==> src/rtl/axi_master_pkg.sv <==
// Shared types and constants for the AXI burst write master.
// Holds the write-command layout, the splitter FSM states and small helpers.
package axi_master_pkg;

    localparam int AXI_ADDR_W          = 64;
    localparam int AXI_DATA_W          = 128;
    localparam int AXI_LEN_W           = 8;
    localparam int AXI_ID_W            = 4;
    localparam int AXI_SIZE_W          = 3;
    localparam int AXI_PAGE_SIZE_BYTES = 4096;
    localparam int AXI_BEATS_W         = 32;

    localparam int MAX_BURST_BEATS      = 256;
    localparam int DATA_W_BYTES_CLOG    = $clog2(AXI_DATA_W / 8);
    localparam int PAGE_SIZE_BYTES_CLOG = $clog2(AXI_PAGE_SIZE_BYTES);

    // Write command as presented to the master's command FIFO, MSB first.
    typedef struct packed {
        logic [AXI_ADDR_W-1:0] addr;
        logic [AXI_LEN_W-1:0]  len;
        logic [AXI_SIZE_W-1:0] size;
        logic [AXI_ID_W-1:0]   id;
    } wr_cmd_t;

    localparam int WR_CMD_W = $bits(wr_cmd_t);

    typedef enum logic [1:0] {
        ST_IDLE  = 2'd0,
        ST_CALC  = 2'd1,
        ST_ISSUE = 2'd2
    } split_state_e;

    function automatic logic [AXI_BEATS_W-1:0] min_beats(
        input logic [AXI_BEATS_W-1:0] a,
        input logic [AXI_BEATS_W-1:0] b
    );
        return (a < b) ? a : b;
    endfunction

endpackage

==> src/rtl/axi_wr_cmd_splitter.sv <==
// Splits one user write request into legal AXI write bursts.
// Optional feature macro: AXI_CMD_SPLIT_PAGE_EN - when defined, no burst
// crosses a PAGE_SIZE_BYTES boundary; otherwise bursts are only capped at
// MAX_BURST_BEATS.
//
// state    | meaning
// ---------+-----------------------------------------------------------
// ST_IDLE  | ready for a request; latches aligned addr, beat count, id
// ST_CALC  | sizes the next burst from remaining beats (and page room)
// ST_ISSUE | presents the burst command until the downstream accepts it
module axi_wr_cmd_splitter
    import axi_master_pkg::*;
#(
    parameter int ADDR_W          = AXI_ADDR_W,
    parameter int DATA_W          = AXI_DATA_W,
    parameter int LEN_W           = AXI_LEN_W,
    parameter int ID_W            = AXI_ID_W,
    parameter int PAGE_SIZE_BYTES = AXI_PAGE_SIZE_BYTES,
    parameter int BEATS_W         = AXI_BEATS_W
) (
    input  logic                clk,
    input  logic                rst,
    input  logic                req_valid,
    output logic                req_ready,
    input  logic [ADDR_W-1:0]   req_addr,
    input  logic [BEATS_W-1:0]  req_beats,
    input  logic [ID_W-1:0]     req_id,
    output logic                cmd_valid,
    input  logic                cmd_ready,
    output logic [WR_CMD_W-1:0] cmd_data,
    output logic                cmd_last,
    output logic                busy
);

    // The burst arithmetic relies on the package's log2 constants matching
    // the parameters actually used for this instance.
    if ((DATA_W / 8) != (1 << DATA_W_BYTES_CLOG) ||
        PAGE_SIZE_BYTES != (1 << PAGE_SIZE_BYTES_CLOG) ||
        PAGE_SIZE_BYTES < (DATA_W / 8)) begin : g_cfg_err
        $error("axi_wr_cmd_splitter: inconsistent DATA_W / PAGE_SIZE_BYTES");
    end

    split_state_e r_state;
    split_state_e w_next;

    logic [ADDR_W-1:0]  r_addr;
    logic [BEATS_W-1:0] r_rem;
    logic [BEATS_W-1:0] r_beats;
    logic [ID_W-1:0]    r_id;
    logic               r_last;

    logic [BEATS_W-1:0] w_beats;
    wr_cmd_t            w_cmd;

`ifdef AXI_CMD_SPLIT_PAGE_EN
    // Page room in beats is one bit wider than the in-page beat offset so a
    // page-aligned address yields a full page rather than zero.
    localparam int PB_W = PAGE_SIZE_BYTES_CLOG - DATA_W_BYTES_CLOG + 1;
    localparam logic [PB_W-1:0] PAGE_BEATS = PB_W'(1) << (PB_W - 1);

    logic [PB_W-1:0] w_page_beats;

    // Beats left before the next page boundary; address is beat aligned.
    always_comb begin
        w_page_beats = PAGE_BEATS
                     - {1'b0, r_addr[PAGE_SIZE_BYTES_CLOG-1:DATA_W_BYTES_CLOG]};
        w_beats      = min_beats(min_beats(r_rem, BEATS_W'(MAX_BURST_BEATS)),
                                 BEATS_W'(w_page_beats));
    end
`else
    // Burst size limited only by the remaining count and the AXI maximum.
    always_comb begin
        w_beats = min_beats(r_rem, BEATS_W'(MAX_BURST_BEATS));
    end
`endif

    // State register.
    always_ff @(posedge clk) begin
        if (rst) begin
            r_state <= ST_IDLE;
        end else begin
            r_state <= w_next;
        end
    end

    // Next state and state-decoded outputs; outputs never see req_valid or cmd_ready.
    always_comb begin
        w_next       = r_state;
        req_ready    = 1'b0;
        cmd_valid    = 1'b0;
        cmd_last     = 1'b0;
        busy         = 1'b1;
        cmd_data     = '0;
        w_cmd.addr   = r_addr;
        w_cmd.len    = LEN_W'(r_beats - BEATS_W'(1));
        w_cmd.size   = AXI_SIZE_W'(DATA_W_BYTES_CLOG);
        w_cmd.id     = r_id;
        case (r_state)
            ST_IDLE: begin
                req_ready = ~rst;
                busy      = 1'b0;
                if (req_valid && (req_beats != '0)) begin
                    w_next = ST_CALC;
                end
            end
            ST_CALC: begin
                w_next = ST_ISSUE;
            end
            ST_ISSUE: begin
                cmd_valid = 1'b1;
                cmd_last  = r_last;
                cmd_data  = w_cmd;
                if (cmd_ready) begin
                    w_next = r_last ? ST_IDLE : ST_CALC;
                end
            end
            default: begin
                w_next = ST_IDLE;
            end
        endcase
    end

    // Request latch, burst sizing and per-burst address/remaining update.
    always_ff @(posedge clk) begin
        if (rst) begin
            r_addr  <= '0;
            r_rem   <= '0;
            r_beats <= '0;
            r_id    <= '0;
            r_last  <= 1'b0;
        end else begin
            case (r_state)
                ST_IDLE: begin
                    if (req_valid) begin
                        r_addr <= {req_addr[ADDR_W-1:DATA_W_BYTES_CLOG],
                                   {DATA_W_BYTES_CLOG{1'b0}}};
                        r_rem  <= req_beats;
                        r_id   <= req_id;
                    end
                end
                ST_CALC: begin
                    r_beats <= w_beats;
                    r_last  <= (r_rem == w_beats);
                end
                ST_ISSUE: begin
                    if (cmd_ready) begin
                        r_addr <= r_addr + (ADDR_W'(r_beats) << DATA_W_BYTES_CLOG);
                        r_rem  <= r_rem - r_beats;
                    end
                end
                default: begin
                end
            endcase
        end
    end

endmodule

==> config.mk <==
export PLATFORM = asap7
export DESIGN_NAME = axi_wr_cmd_splitter
export DESIGN_NICKNAME = d
export VERILOG_FILES = /design/src/rtl/axi_master_pkg.sv /design/src/rtl/axi_wr_cmd_splitter.sv
export SDC_FILE = /design/constraint.sdc
export NUM_CORES = 1
export LEC_CHECK = 0
export ABC_CLOCK_PERIOD_IN_PS = 367
export BUFFER_PORTS_ARGS = -buffer_cell BUFx2_ASAP7_75t_R
export CORE_AREA = 1.5 1.5 18.6 18.8
export CORNER = BC
export CTS_CLUSTER_DIAMETER = 25
export CTS_CLUSTER_SIZE = 25
export DETAILED_ROUTE_END_ITERATION = 8
export DIE_AREA = 0 0 20.1 20.3
export GPL_ROUTABILITY_DRIVEN = 0
export PLACE_DENSITY = 0.67
export REMOVE_ABC_BUFFERS = 1
export SLEW_MARGIN = 20
export SYNTH_ARGS = -nofsm -noshare
export SYNTH_HDL_FRONTEND = slang
export SYNTH_SLANG_ARGS = --single-unit
==> constraint.sdc <==
# times in ps, capacitances in fF
create_clock -name clk -period 367 [get_ports clk]
set_input_delay 73.4 -clock clk [delete_from_list [all_inputs] [get_ports clk]]
set_output_delay 73.4 -clock clk [all_outputs]
set_load 1 [all_outputs]
# Word-level counts from Yosys, hierarchy flattened
# Cells that the tools add are included.
# word_totals
reg_bits	135
out_inout_bits	83
elab_cells	40
# op_classes
add_sub_neg	3
n_lt_le_gt_ge	1
n_eq_ne	6
n_mux	16
n_bitwise	1
n_reduce_logical	7
# op_table
op	n
$mux 64	2
$pmux 64 s2	1
$mux 32	3
$mux 79	1
$add 64x36->64	1
$pmux 32 s2	1
$eq 32x32->1	1
$lt 32x9->1 const B	1
$reduce_bool 32->1	1
$sub 32x32->32	1
$sub 8x1->8 const B	1
$ne 2x2->1 const B	3
$pmux 2 s3	1
$mux 1	5
$mux 2	2
$reduce_and 2->1	2
$reduce_and 3->1	1
$eq 2x1->1 const B	1
$eq 2x2->1 const B	1
$logic_not 2->1	1
$reduce_bool 2->1	1
$logic_and 1x1->1	1
$not 1->1	1

# Longest topological paths before layout
# Gate-level depths: netlist of run 1.
# logic_depth
word_depth	4
ltp_mapped	12

# Worst setup path before layout of run 1
# No wires, ideal clock.
# synth_timing
path_kind	reg2reg
from	reg r_beats[1]
to	reg r_addr[58]
setup_time_ps	15.2
arrival_time_ps	284.8
t_required_ps	351.8
slack_ps	67.0
stages_incl_launch_ff	11
n_path_buf	0
path_cell_list	DFFHQNx1 > INVx1 > FAx1 > MAJx2 > OA21x2 > OR4x1 > NAND2x2 > AND3x4 > AND5x1 > AO21x1 > AO21x1
# synth_between
elab_chain_len	3
# synth_rtl
item	line_no	text
from (decl)	axi_wr_cmd_splitter.sv:48	logic [BEATS_W-1:0] r_beats;
from (signal assigned)	axi_wr_cmd_splitter.sv:142	r_beats <= w_beats;
$add 64x36->64	axi_wr_cmd_splitter.sv:147	r_addr <= r_addr + (ADDR_W'(r_beats) << DATA_W_BYTES_CLOG);
$mux 64	axi_wr_cmd_splitter.sv:146	if (cmd_ready) begin
$pmux 64 s2	axi_wr_cmd_splitter.sv:132	case (r_state)
to (signal assigned)	axi_wr_cmd_splitter.sv:135	r_addr <= {req_addr[ADDR_W-1:DATA_W_BYTES_CLOG],
to (signal assigned)	axi_wr_cmd_splitter.sv:147	
to (decl)	axi_wr_cmd_splitter.sv:46	logic [ADDR_W-1:0] r_addr;
# Every way passes these cells. The select of a mux whose other input is x is not followed.
# A chain may end at the register's enable or synchronous reset.

# Worst setup path in the final report of run 1
# layout_timing
from	reg r_beats[2]
to	out cmd_data[14]
# layout_between
elab_chain_len	2
# layout_rtl
item	line_no	text
$sub 8x1->8	axi_wr_cmd_splitter.sv:95	w_cmd.len = LEN_W'(r_beats - BEATS_W'(1));
$mux 79	axi_wr_cmd_splitter.sv:98	case (r_state)
to (decl)	axi_wr_cmd_splitter.sv:30	output logic [WR_CMD_W-1:0] cmd_data,
# Every way passes these cells.

==> flow_summary.json, run 1 <==
{
  "syn_area_um2": 129,
  "crit_chain": "AND3x1 -> AND2x2 -> AND3x1 -> AND2x2 -> XNOR2x2 -> AND2x2 -> BUFx2",
  "totalPowerFinal_uw": 1270,
  "fill_cells": 1604,
  "syn_area_per_cell_um2": 0.117,
  "worstSetupStartpoint": "r_beats[2]",
  "fin_nets": 1328,
  "drv_slew": 0,
  "drcViolationCount": 0,
  "ys_warn_count": 1,
  "regToRegSetupSlack_ps": 43,
  "syn_to_final_growth_pct": 10.8,
  "crit_type": "reg -> out",
  "routed_wl_um": 3580,
  "cts_tree": "done",
  "final_common_cell": "BUFx2",
  "core_um2": 290,
  "synth_flop_cell": "DFFHQNx1",
  "hold_path_class": "in -> reg",
  "route.m3.wl_um": 1690,
  "postCtsHoldBufs": 0,
  "max_stage_delay_ps": 73,
  "worstPathRequired_ps": 294,
  "io_buffers": 176,
  "cts_setup_buffers": 0,
  "top_layer_used": "M5",
  "worst_slew_pin_slew_ps": 123,
  "route.m4.wl_um": 417,
  "grt_pass1_vias": 10100,
  "syn_inst": 1108,
  "start_util": 0.446,
  "critPathBufInv": 1,
  "cts_resized": 0,
  "r2r_start": "r_beats[1]",
  "synth_seq_cells": 108,
  "slew-limit-headroom": 0.614,
  "die_area_um2": 408,
  "num_rows": 63,
  "cts_buffers": 9,
  "grt_start_max_net_pins": 78,
  "layout_min_cycle_time_ps": 352,
  "grt_first_pass_wirelength_um": 5450,
  "drive_above_1_share": 0.351,
  "track_usage": 0.102,
  "outcome": "finished, final reports clean",
  "dr.first_iter.drc_count": 304,
  "fin_setup_tns_ps": 0,
  "fp.dieH_um": 20.3,
  "antenna_cells": 0,
  "critPathSlowestCell": "DFFHQNx1",
  "min_from": "req_addr[52]",
  "wl_m2_um": 1370,
  "peakVddDrop_v": 0.00252,
  "ant_nets": 0,
  "clock_path_buffers": 2,
  "grt_overflow": 0,
  "cap_violations": 0,
  "whs_endpoint": "r_addr[52]",
  "io_pins": 187,
  "rsz0062_at_grt": "no",
  "hpwl_um": 2620,
  "synthTopCellsByArea": "DFFHQNx1 (24%), AO21x1 (5.4%), BUFx2 (5.2%), AND3x1 (4.7%), XNOR2x2 (4.3%)",
  "final_cell_mix": "BUFx2 (176), DFFHQNx1 (106), INVx1 (104)",
  "root_buffer": "BUFx4",
  "p_per_area_nw_per_um2": 8890,
  "crit_family": "simple AND/OR/NAND/NOR gates",
  "dr_total_vias": 11300,
  "synthArstFlopShare": 0,
  "critPathLaunchType": "flip-flop",
  "ys_seq_area_frac": 0.243,
  "skew_ps": 5.88,
  "reg2reg_depth": 10,
  "wl_per_cell_um": 2.65,
  "path_common_cell": "AND2x2",
  "period_share": 0.958,
  "p_leak_uw": 0.0862,
  "min_path_cells": 2,
  "htree_levels": 3,
  "synth.largest_area_cell": "DFFHQNx1",
  "stdcell_count": 1353,
  "r2r_end": "r_addr[58]",
  "cp.arrival_ps": 278,
  "clk_pin_slew_ps": 24,
  "yosysTopAreaCellShare": 0.243,
  "crit_fanout": 11,
  "clock_latency_ps": 54,
  "dr.pass1.iters": 4,
  "hold_viol": 0,
  "ys_types": 44,
  "drt-vias-per-instance": 8.32,
  "max_freq_ghz": 2.84,
  "dp.cells": 1337,
  "end_kind": "output pin",
  "cts.sinks": 108,
  "setup_viol": 0,
  "dieWidth_um": 20.1
}
[synthesized netlist by cell type (14+ instances only)]
master / instances
AND2x2: 43
AND3x1: 69
AND4x1: 16
AO21x1: 80
AO221x1: 27
AO32x1: 32
AOI21x1: 32
AOI221x1: 14
BUFx2: 93
DFFHQNx1: 108
INVx1: 106
NAND2x1: 52
NOR2x1: 62
OA211x2: 39
OA21x2: 44
OAI21x1: 29
OR2x2: 21
OR3x1: 53
OR4x1: 52
OR5x1: 20
XNOR2x2: 35
[stage by stage]
step | hold WS, ps | setup WS (ps) | area [µm²] | util
finish | 33.0 | 15.4 | 143 | 0.494
CTS | 31.2 | 15.6 | 143 | 0.494
global placement | 42.5 | 44.9 | 141 | 0.486
detailed placement | 42.4 | 44.4 | 141 | 0.486
floorplan | 39.6 | -695 | 122 | -
global route | 30.0 | 6.19 | 143 | 0.494
[report_power, final]
part / switching, µW / internal (µW)
registers: 68.1 / 499
clock network: 171 / 125
logic: 215 / 196
[area by class of cell]
class                      count  area, µm²  share of cell area
multi-input combinational    796       86.2               0.602
sequential                   108       31.5               0.220
timing repair buffer         195       14.9               0.104
inverter                     106       4.67              0.0326
tap                          126       3.67              0.0256
clock buffer                  11       1.59              0.0111
clock inverter                 5      0.481             0.00336
tie                            6      0.262             0.00183
[state kept, by name, summed over array words and instances (netlist names)]
name / flops
r_addr: 60
r_rem: 32
r_last: 1
r_beats: 9
r_id: 4
r_state: 2
[metal layers]
| layer | GRT usage | vias up |
|---|---|---|
| M7 | 0 | - |
| M6 | 0 | 0 |
| M5 | 0.0204 | 0 |
| M4 | 0.0321 | 88 |
| M3 | 0.204 | 793 |
| M2 | 0.241 | 6104 |
| M1 | - | 4267 |
[how the worst max path moves through the flow]
stage / to / slack [ps] / depth (start not counted)
5_1_grt: cmd_data[14] / 6 / 7
3_3_place_gp: r_addr[58] / 45 / 10
2_1_floorplan: r_rem[24] / -695 / 7
6_report: cmd_data[14] / 15 / 7
3_5_place_dp: r_addr[58] / 44 / 10
4_1_cts: cmd_data[14] / 16 / 7
[cells by family (layout without fill, tap and decap cells)]
family          after synthesis  in the layout  synth area share
compound gates              332            332             0.302
fa+ha+maj                    12             12            0.0133
flops                       108            108             0.243
simple gates                412            412             0.300
buf+inv                     203            317            0.0910
xor+xnor                     40             40            0.0498
other cells                   1              6          0.000338
Note: power is estimated with default switching activity, not from simulation.
==> run 2, diff against run 1 <==
--- a/config.mk
+++ b/config.mk
@@ -15,6 +15,7 @@
 export DIE_AREA = 0 0 20.1 20.3
 export GPL_ROUTABILITY_DRIVEN = 0
 export PLACE_DENSITY = 0.67
+export RECOVER_POWER = 50
 export REMOVE_ABC_BUFFERS = 1
 export SLEW_MARGIN = 20
 export SYNTH_ARGS = -nofsm -noshare
==> run 2 against run 1 <==
  * Power is 0.11% lower
  * Critical path depth did not move
  * Sequential share of layout area up 0.083 points
  * Largest cell class unchanged
  * Non-clock buffer count unchanged
  * Sequential power about the same
  * Routed wire length about the same
==> flow_summary.json, run 2 (same netlist as run 1, synthesis figures left out) <==
{
  "worstPathRequired_ps": 294,
  "outcome": "finished, final reports clean",
  "hpwl_um": 2620,
  "antenna_cells": 0,
  "peakVddDrop_v": 0.00252,
  "drive_above_1_share": 0.349,
  "fp.dieH_um": 20.3,
  "setup_ws_ps": 14.9,
  "cp.arrival_ps": 279,
  "pwr-share-comb": 0.322,
  "setup_viol": 0,
  "timing.critical_path.to": "cmd_data[14]",
  "switchingPower_uw": 453,
  "end_kind": "output pin",
  "rsz0062_at_grt": "no",
  "p_per_area_nw_per_um2": 8910,
  "worst_slew_pin_slew_ps": 175,
  "period_share": 0.959,
  "cts_buffers": 9,
  "cts_tree": "done",
  "clk_pin_slew_ps": 24,
  "die_area_um2": 408,
  "final_common_cell": "BUFx2",
  "drv_slew": 0,
  "internal_power_uw": 819,
  "final_cell_mix": "BUFx2 (184), DFFHQNx1 (106), INVx1 (104)",
  "wl_per_cell_um": 2.65,
  "dr.first_iter.drc_count": 288,
  "grt-busiest-layer": "M2",
  "stdcell_count": 1353,
  "skew_ps": 6.07,
  "drcViolationCount": 0,
  "cap_violations": 0,
  "postCtsHoldBufs": 0,
  "routed_wl_um": 3580,
  "io_buffers": 176,
  "max_freq_ghz": 2.84,
  "largest_register": "r_addr",
  "regToRegSetupSlack_ps": 26,
  "fin_area_um2": 143,
  "htree_levels": 3,
  "p_clk_frac": 0.232,
  "clock_path_buffers": 2,
  "reg2reg_depth": 10,
  "hold_viol": 0,
  "grt_pass1_vias": 10100,
  "fill_cells": 1606,
  "ant_nets": 0,
  "clock_latency_ps": 54,
  "p_sw_frac": 0.356,
  "top_regs": "r_addr: 60 flops, r_rem: 32 flops, r_beats: 9 flops",
  "start_util": 0.446,
  "hold_path_class": "in -> reg",
  "r2r_start": "r_beats[1]",
  "io_pins": 187,
  "dr.pass1.iters": 5,
  "layout_min_cycle_time_ps": 352,
  "num_rows": 63,
  "grt_first_pass_wirelength_um": 5450,
  "cts_setup_buffers": 0,
  "drt-vias-per-instance": 8.36,
  "slew-limit-headroom": 0.452,
  "final_core_util": 0.492,
  "dp.cells": 1337,
  "cts.sinks": 108,
  "track_usage": 0.102,
  "seq_power_share": 0.446,
  "syn_to_final_growth_pct": 10.3,
  "grt_start_max_net_pins": 78,
  "place_area_um2": 141,
  "critPathLaunchType": "flip-flop",
  "m2_usage": 0.241,
  "grt_overflow": 0,
  "crit_fanout": 11,
  "use_m4": 0.0321,
  "dieWidth_um": 20.1,
  "worstSetupStartpoint": "r_beats[2]",
  "use_m3": 0.204,
  "crit_type": "reg -> out",
  "p_leak_uw": 0.0854,
  "dp_worst_setup_slack_ps": 44.4,
  "fin_nets": 1328,
  "dr_total_vias": 11300,
  "r2r_end": "r_addr[58]",
  "largest_reg_flops": 60,
  "fin_setup_tns_ps": 0,
  "root_buffer": "BUFx4",
  "core_um2": 290,
  "cts_resized": 0
}
==> run 2: cell types whose count changed in the layout (fill, tap and decap cells not counted) <==
cell	change
BUFx6f	-5
NAND2x2	-2
BUFx2	+8
OR3x1	+1
BUFx3	-3
NAND2x1	+2
OR3x2	-1
==> run 2: power groups by stage <==
stage / clock (µW) / combinational (µW) / sequential (µW)
finish: 295 / 410 / 567
global placement: 0 / 405 / 583
detailed placement: 0 / 409 / 583
floorplan: 0 / 340 / 580
global route: 309 / 428 / 571
CTS: 297 / 410 / 566
==> run 2: worst max-delay path, cell delays in order, from the launching register on <==
cell	delay, ps
DFFHQNx1	73
AND3x1	32
AND2x2	22
AND3x1	26
AND2x2	21
XNOR2x2	25
AND2x2	14
BUFx2	14
==> run 2: layout make-up <==
type / instances / area, µm² / area share
tap: 126 / 3.67 / 0.0257
tie: 6 / 0.262 / 0.00184
inverter: 106 / 4.67 / 0.0327
timing repair buffer: 195 / 14.5 / 0.102
sequential: 108 / 31.5 / 0.221
clock inverter: 5 / 0.481 / 0.00337
multi-input combinational: 796 / 86.1 / 0.603
clock buffer: 11 / 1.59 / 0.0111
==> run 2: how the worst min path moves through the flow <==
stage                      start         end  slack, ps  depth (start not counted)
CTS                 req_addr[56]  r_addr[56]         31                          2
finish              req_addr[56]  r_addr[56]         33                          2
detailed placement     r_rem[30]   r_rem[30]         42                          1
global route        req_addr[52]  r_addr[52]         30                          2
global placement       r_rem[30]   r_rem[30]         42                          1
floorplan              r_rem[30]   r_rem[30]         40                          1
==> run 2: routing by layer <==
metal  vias up  wire length [µm]
M4          99               425
M7           -                 0
M2        6138              1350
M6           0                 0
M5           0               116
M3         802              1690
M1        4267                 -
==> run 2: through the flow <==
step	power [µW]	hold WS, ps
6_report	1270	32.7
5_1_grt	1310	30.0
4_1_cts	1270	31.2
2_1_floorplan	920	39.6
3_5_place_dp	992	42.4
3_3_place_gp	988	42.5
==> run 3, diff against run 2 <==
--- a/config.mk
+++ b/config.mk
@@ -14,10 +14,9 @@
 export DETAILED_ROUTE_END_ITERATION = 8
 export DIE_AREA = 0 0 20.1 20.3
 export GPL_ROUTABILITY_DRIVEN = 0
-export PLACE_DENSITY = 0.67
+export PLACE_DENSITY_LB_ADDON = 0.12
 export RECOVER_POWER = 50
 export REMOVE_ABC_BUFFERS = 1
-export SLEW_MARGIN = 20
 export SYNTH_ARGS = -nofsm -noshare
 export SYNTH_HDL_FRONTEND = slang
 export SYNTH_SLANG_ARGS = --single-unit
==> run 3 against run 2 <==
  * Critical endpoint unchanged
  * Flip-flop and latch count unchanged
  * Hold slack better by 1.0 ps
  * Cell area rose by 0.29%
  * Critical path type unchanged
  * Clock power decreased by 6%
  * Sequential share of layout area down 0.073 points
  * Worst setup slack better by 15 ps
==> flow_summary.json, run 3 (same netlist as run 1, synthesis figures left out) <==
{
  "outcome": "finished, final reports clean",
  "setup_ws_ps": 29.7,
  "top_regs": "r_addr: 60 flops, r_rem: 32 flops, r_beats: 9 flops",
  "routed_wl_um": 3630,
  "dr_total_vias": 11400,
  "dp_worst_setup_slack_ps": 43.7,
  "drcViolationCount": 0,
  "fp.dieH_um": 20.3,
  "postCtsHoldBufs": 0,
  "cts_buffers": 9,
  "cts_setup_buffers": 0,
  "layout_min_cycle_time_ps": 337,
  "place_area_um2": 142,
  "period_share": 0.919,
  "ant_nets": 0,
  "dr.pass1.iters": 4,
  "grt_overflow": 0,
  "cap_violations": 0,
  "stdcell_count": 1358,
  "critPathLaunchType": "flip-flop",
  "clock_path_buffers": 2,
  "largest_register": "r_addr",
  "antenna_cells": 0,
  "p_per_area_nw_per_um2": 8780,
  "drive_above_1_share": 0.351,
  "root_buffer": "BUFx4",
  "worstPathRequired_ps": 294,
  "final_cell_mix": "BUFx2 (184), DFFHQNx1 (107), INVx1 (105)",
  "cts.sinks": 108,
  "p_leak_uw": 0.0860,
  "grt_pass1_vias": 10300,
  "io_pins": 187,
  "final_common_cell": "BUFx2",
  "cp.arrival_ps": 264,
  "worst_slew_pin_slew_ps": 136,
  "grt-busiest-layer": "M2",
  "fin_area_um2": 143,
  "num_rows": 63,
  "wl_per_cell_um": 2.67,
  "hold_ws_ps": 33.7,
  "dieWidth_um": 20.1,
  "cts_resized": 0,
  "m2_usage": 0.240,
  "dr.first_iter.drc_count": 288,
  "setup_viol": 0,
  "cts_tree": "done",
  "max_freq_ghz": 2.96,
  "hpwl_um": 2590,
  "htree_levels": 3,
  "dp.cells": 1342,
  "skew_ps": 5.77,
  "hold_path_class": "in -> reg",
  "rsz0062_at_grt": "no",
  "peakVddDrop_v": 0.00300,
  "hold_viol": 0,
  "grt_first_pass_wirelength_um": 5490,
  "slew-limit-headroom": 0.575,
  "crit_fanout": 39,
  "drt-vias-per-instance": 8.39,
  "die_area_um2": 408,
  "end_kind": "output pin",
  "use_m4": 0.0220,
  "totalPowerFinal_uw": 1260,
  "core_um2": 290,
  "crit_type": "reg -> out",
  "start_util": 0.446,
  "grt_start_max_net_pins": 76,
  "use_m3": 0.213,
  "clock_latency_ps": 53,
  "track_usage": 0.103,
  "fin_nets": 1333,
  "clk_pin_slew_ps": 23,
  "drv_slew": 0,
  "io_buffers": 176,
  "largest_reg_flops": 60,
  "syn_to_final_growth_pct": 10.7
}
==> run 3: changes by cell type in the layout (fill, tap and decap cells not counted) <==
cell and change:
INVx1 +1, DFFHQNx1 +1, BUFx4f +3, INVx2 -1, BUFx12 -1, BUFx6f +2
DFFHQNx2 -1, OR3x1 -1, BUFx3 +4, INVx6 -2, OR3x2 +1, INVx5 -1
==> run 3: final cells by class <==
cell class | count | area (µm²)
clock buffer | 14 | 1.78
clock inverter | 2 | 0.146
fill | 1665 | 147
inverter | 106 | 4.65
multi-input combinational | 796 | 86.1
sequential | 108 | 31.5
tap | 126 | 3.67
tie | 6 | 0.262
timing repair buffer | 200 | 15.1
==> run 3: per-layer routing <==
metal / routed length (µm) / part of all wire
M7: 0 / 0
M6: 0 / 0
M5: 129 / 0.036
M4: 326 / 0.090
M3: 1750 / 0.48
M2: 1430 / 0.39
==> run 3: worst max-delay path: stages (launching register included) <==
cell and delay, ps:
DFFHQNx2 74, NAND2x1 28, INVx2 51, AND2x2 35, BUFx2 14
==> run 3: through the flow <==
step / util / TNS [ps]
finish: 0.493 / 0
global route: 0.493 / 0
CTS: 0.495 / 0
detailed placement: 0.488 / 0
global placement: 0.488 / 0
floorplan: - / -73747
==> run 3: final timing paths <==
check / startpoint / endpoint / slack [ps] / depth (start not counted)
max: r_state[0] / cmd_data[14] / 30 / 4
min: req_addr[52] / r_addr[52] / 34 / 2
max reg2reg: r_beats[1] / r_addr[58] / 41 / 10
min reg2reg: r_rem[30] / r_rem[30] / 43 / 1
==> run 3: report_power, final <==
group / total (µW) / switching, µW / internal (µW) / leakage [µW]
sequential: 566 / 66.9 / 499 / 0.0175
combinational: 412 / 216 / 196 / 0.0669
clock: 278 / 157 / 121 / 0.00154
total: 1260 / 440 / 816 / 0.0860
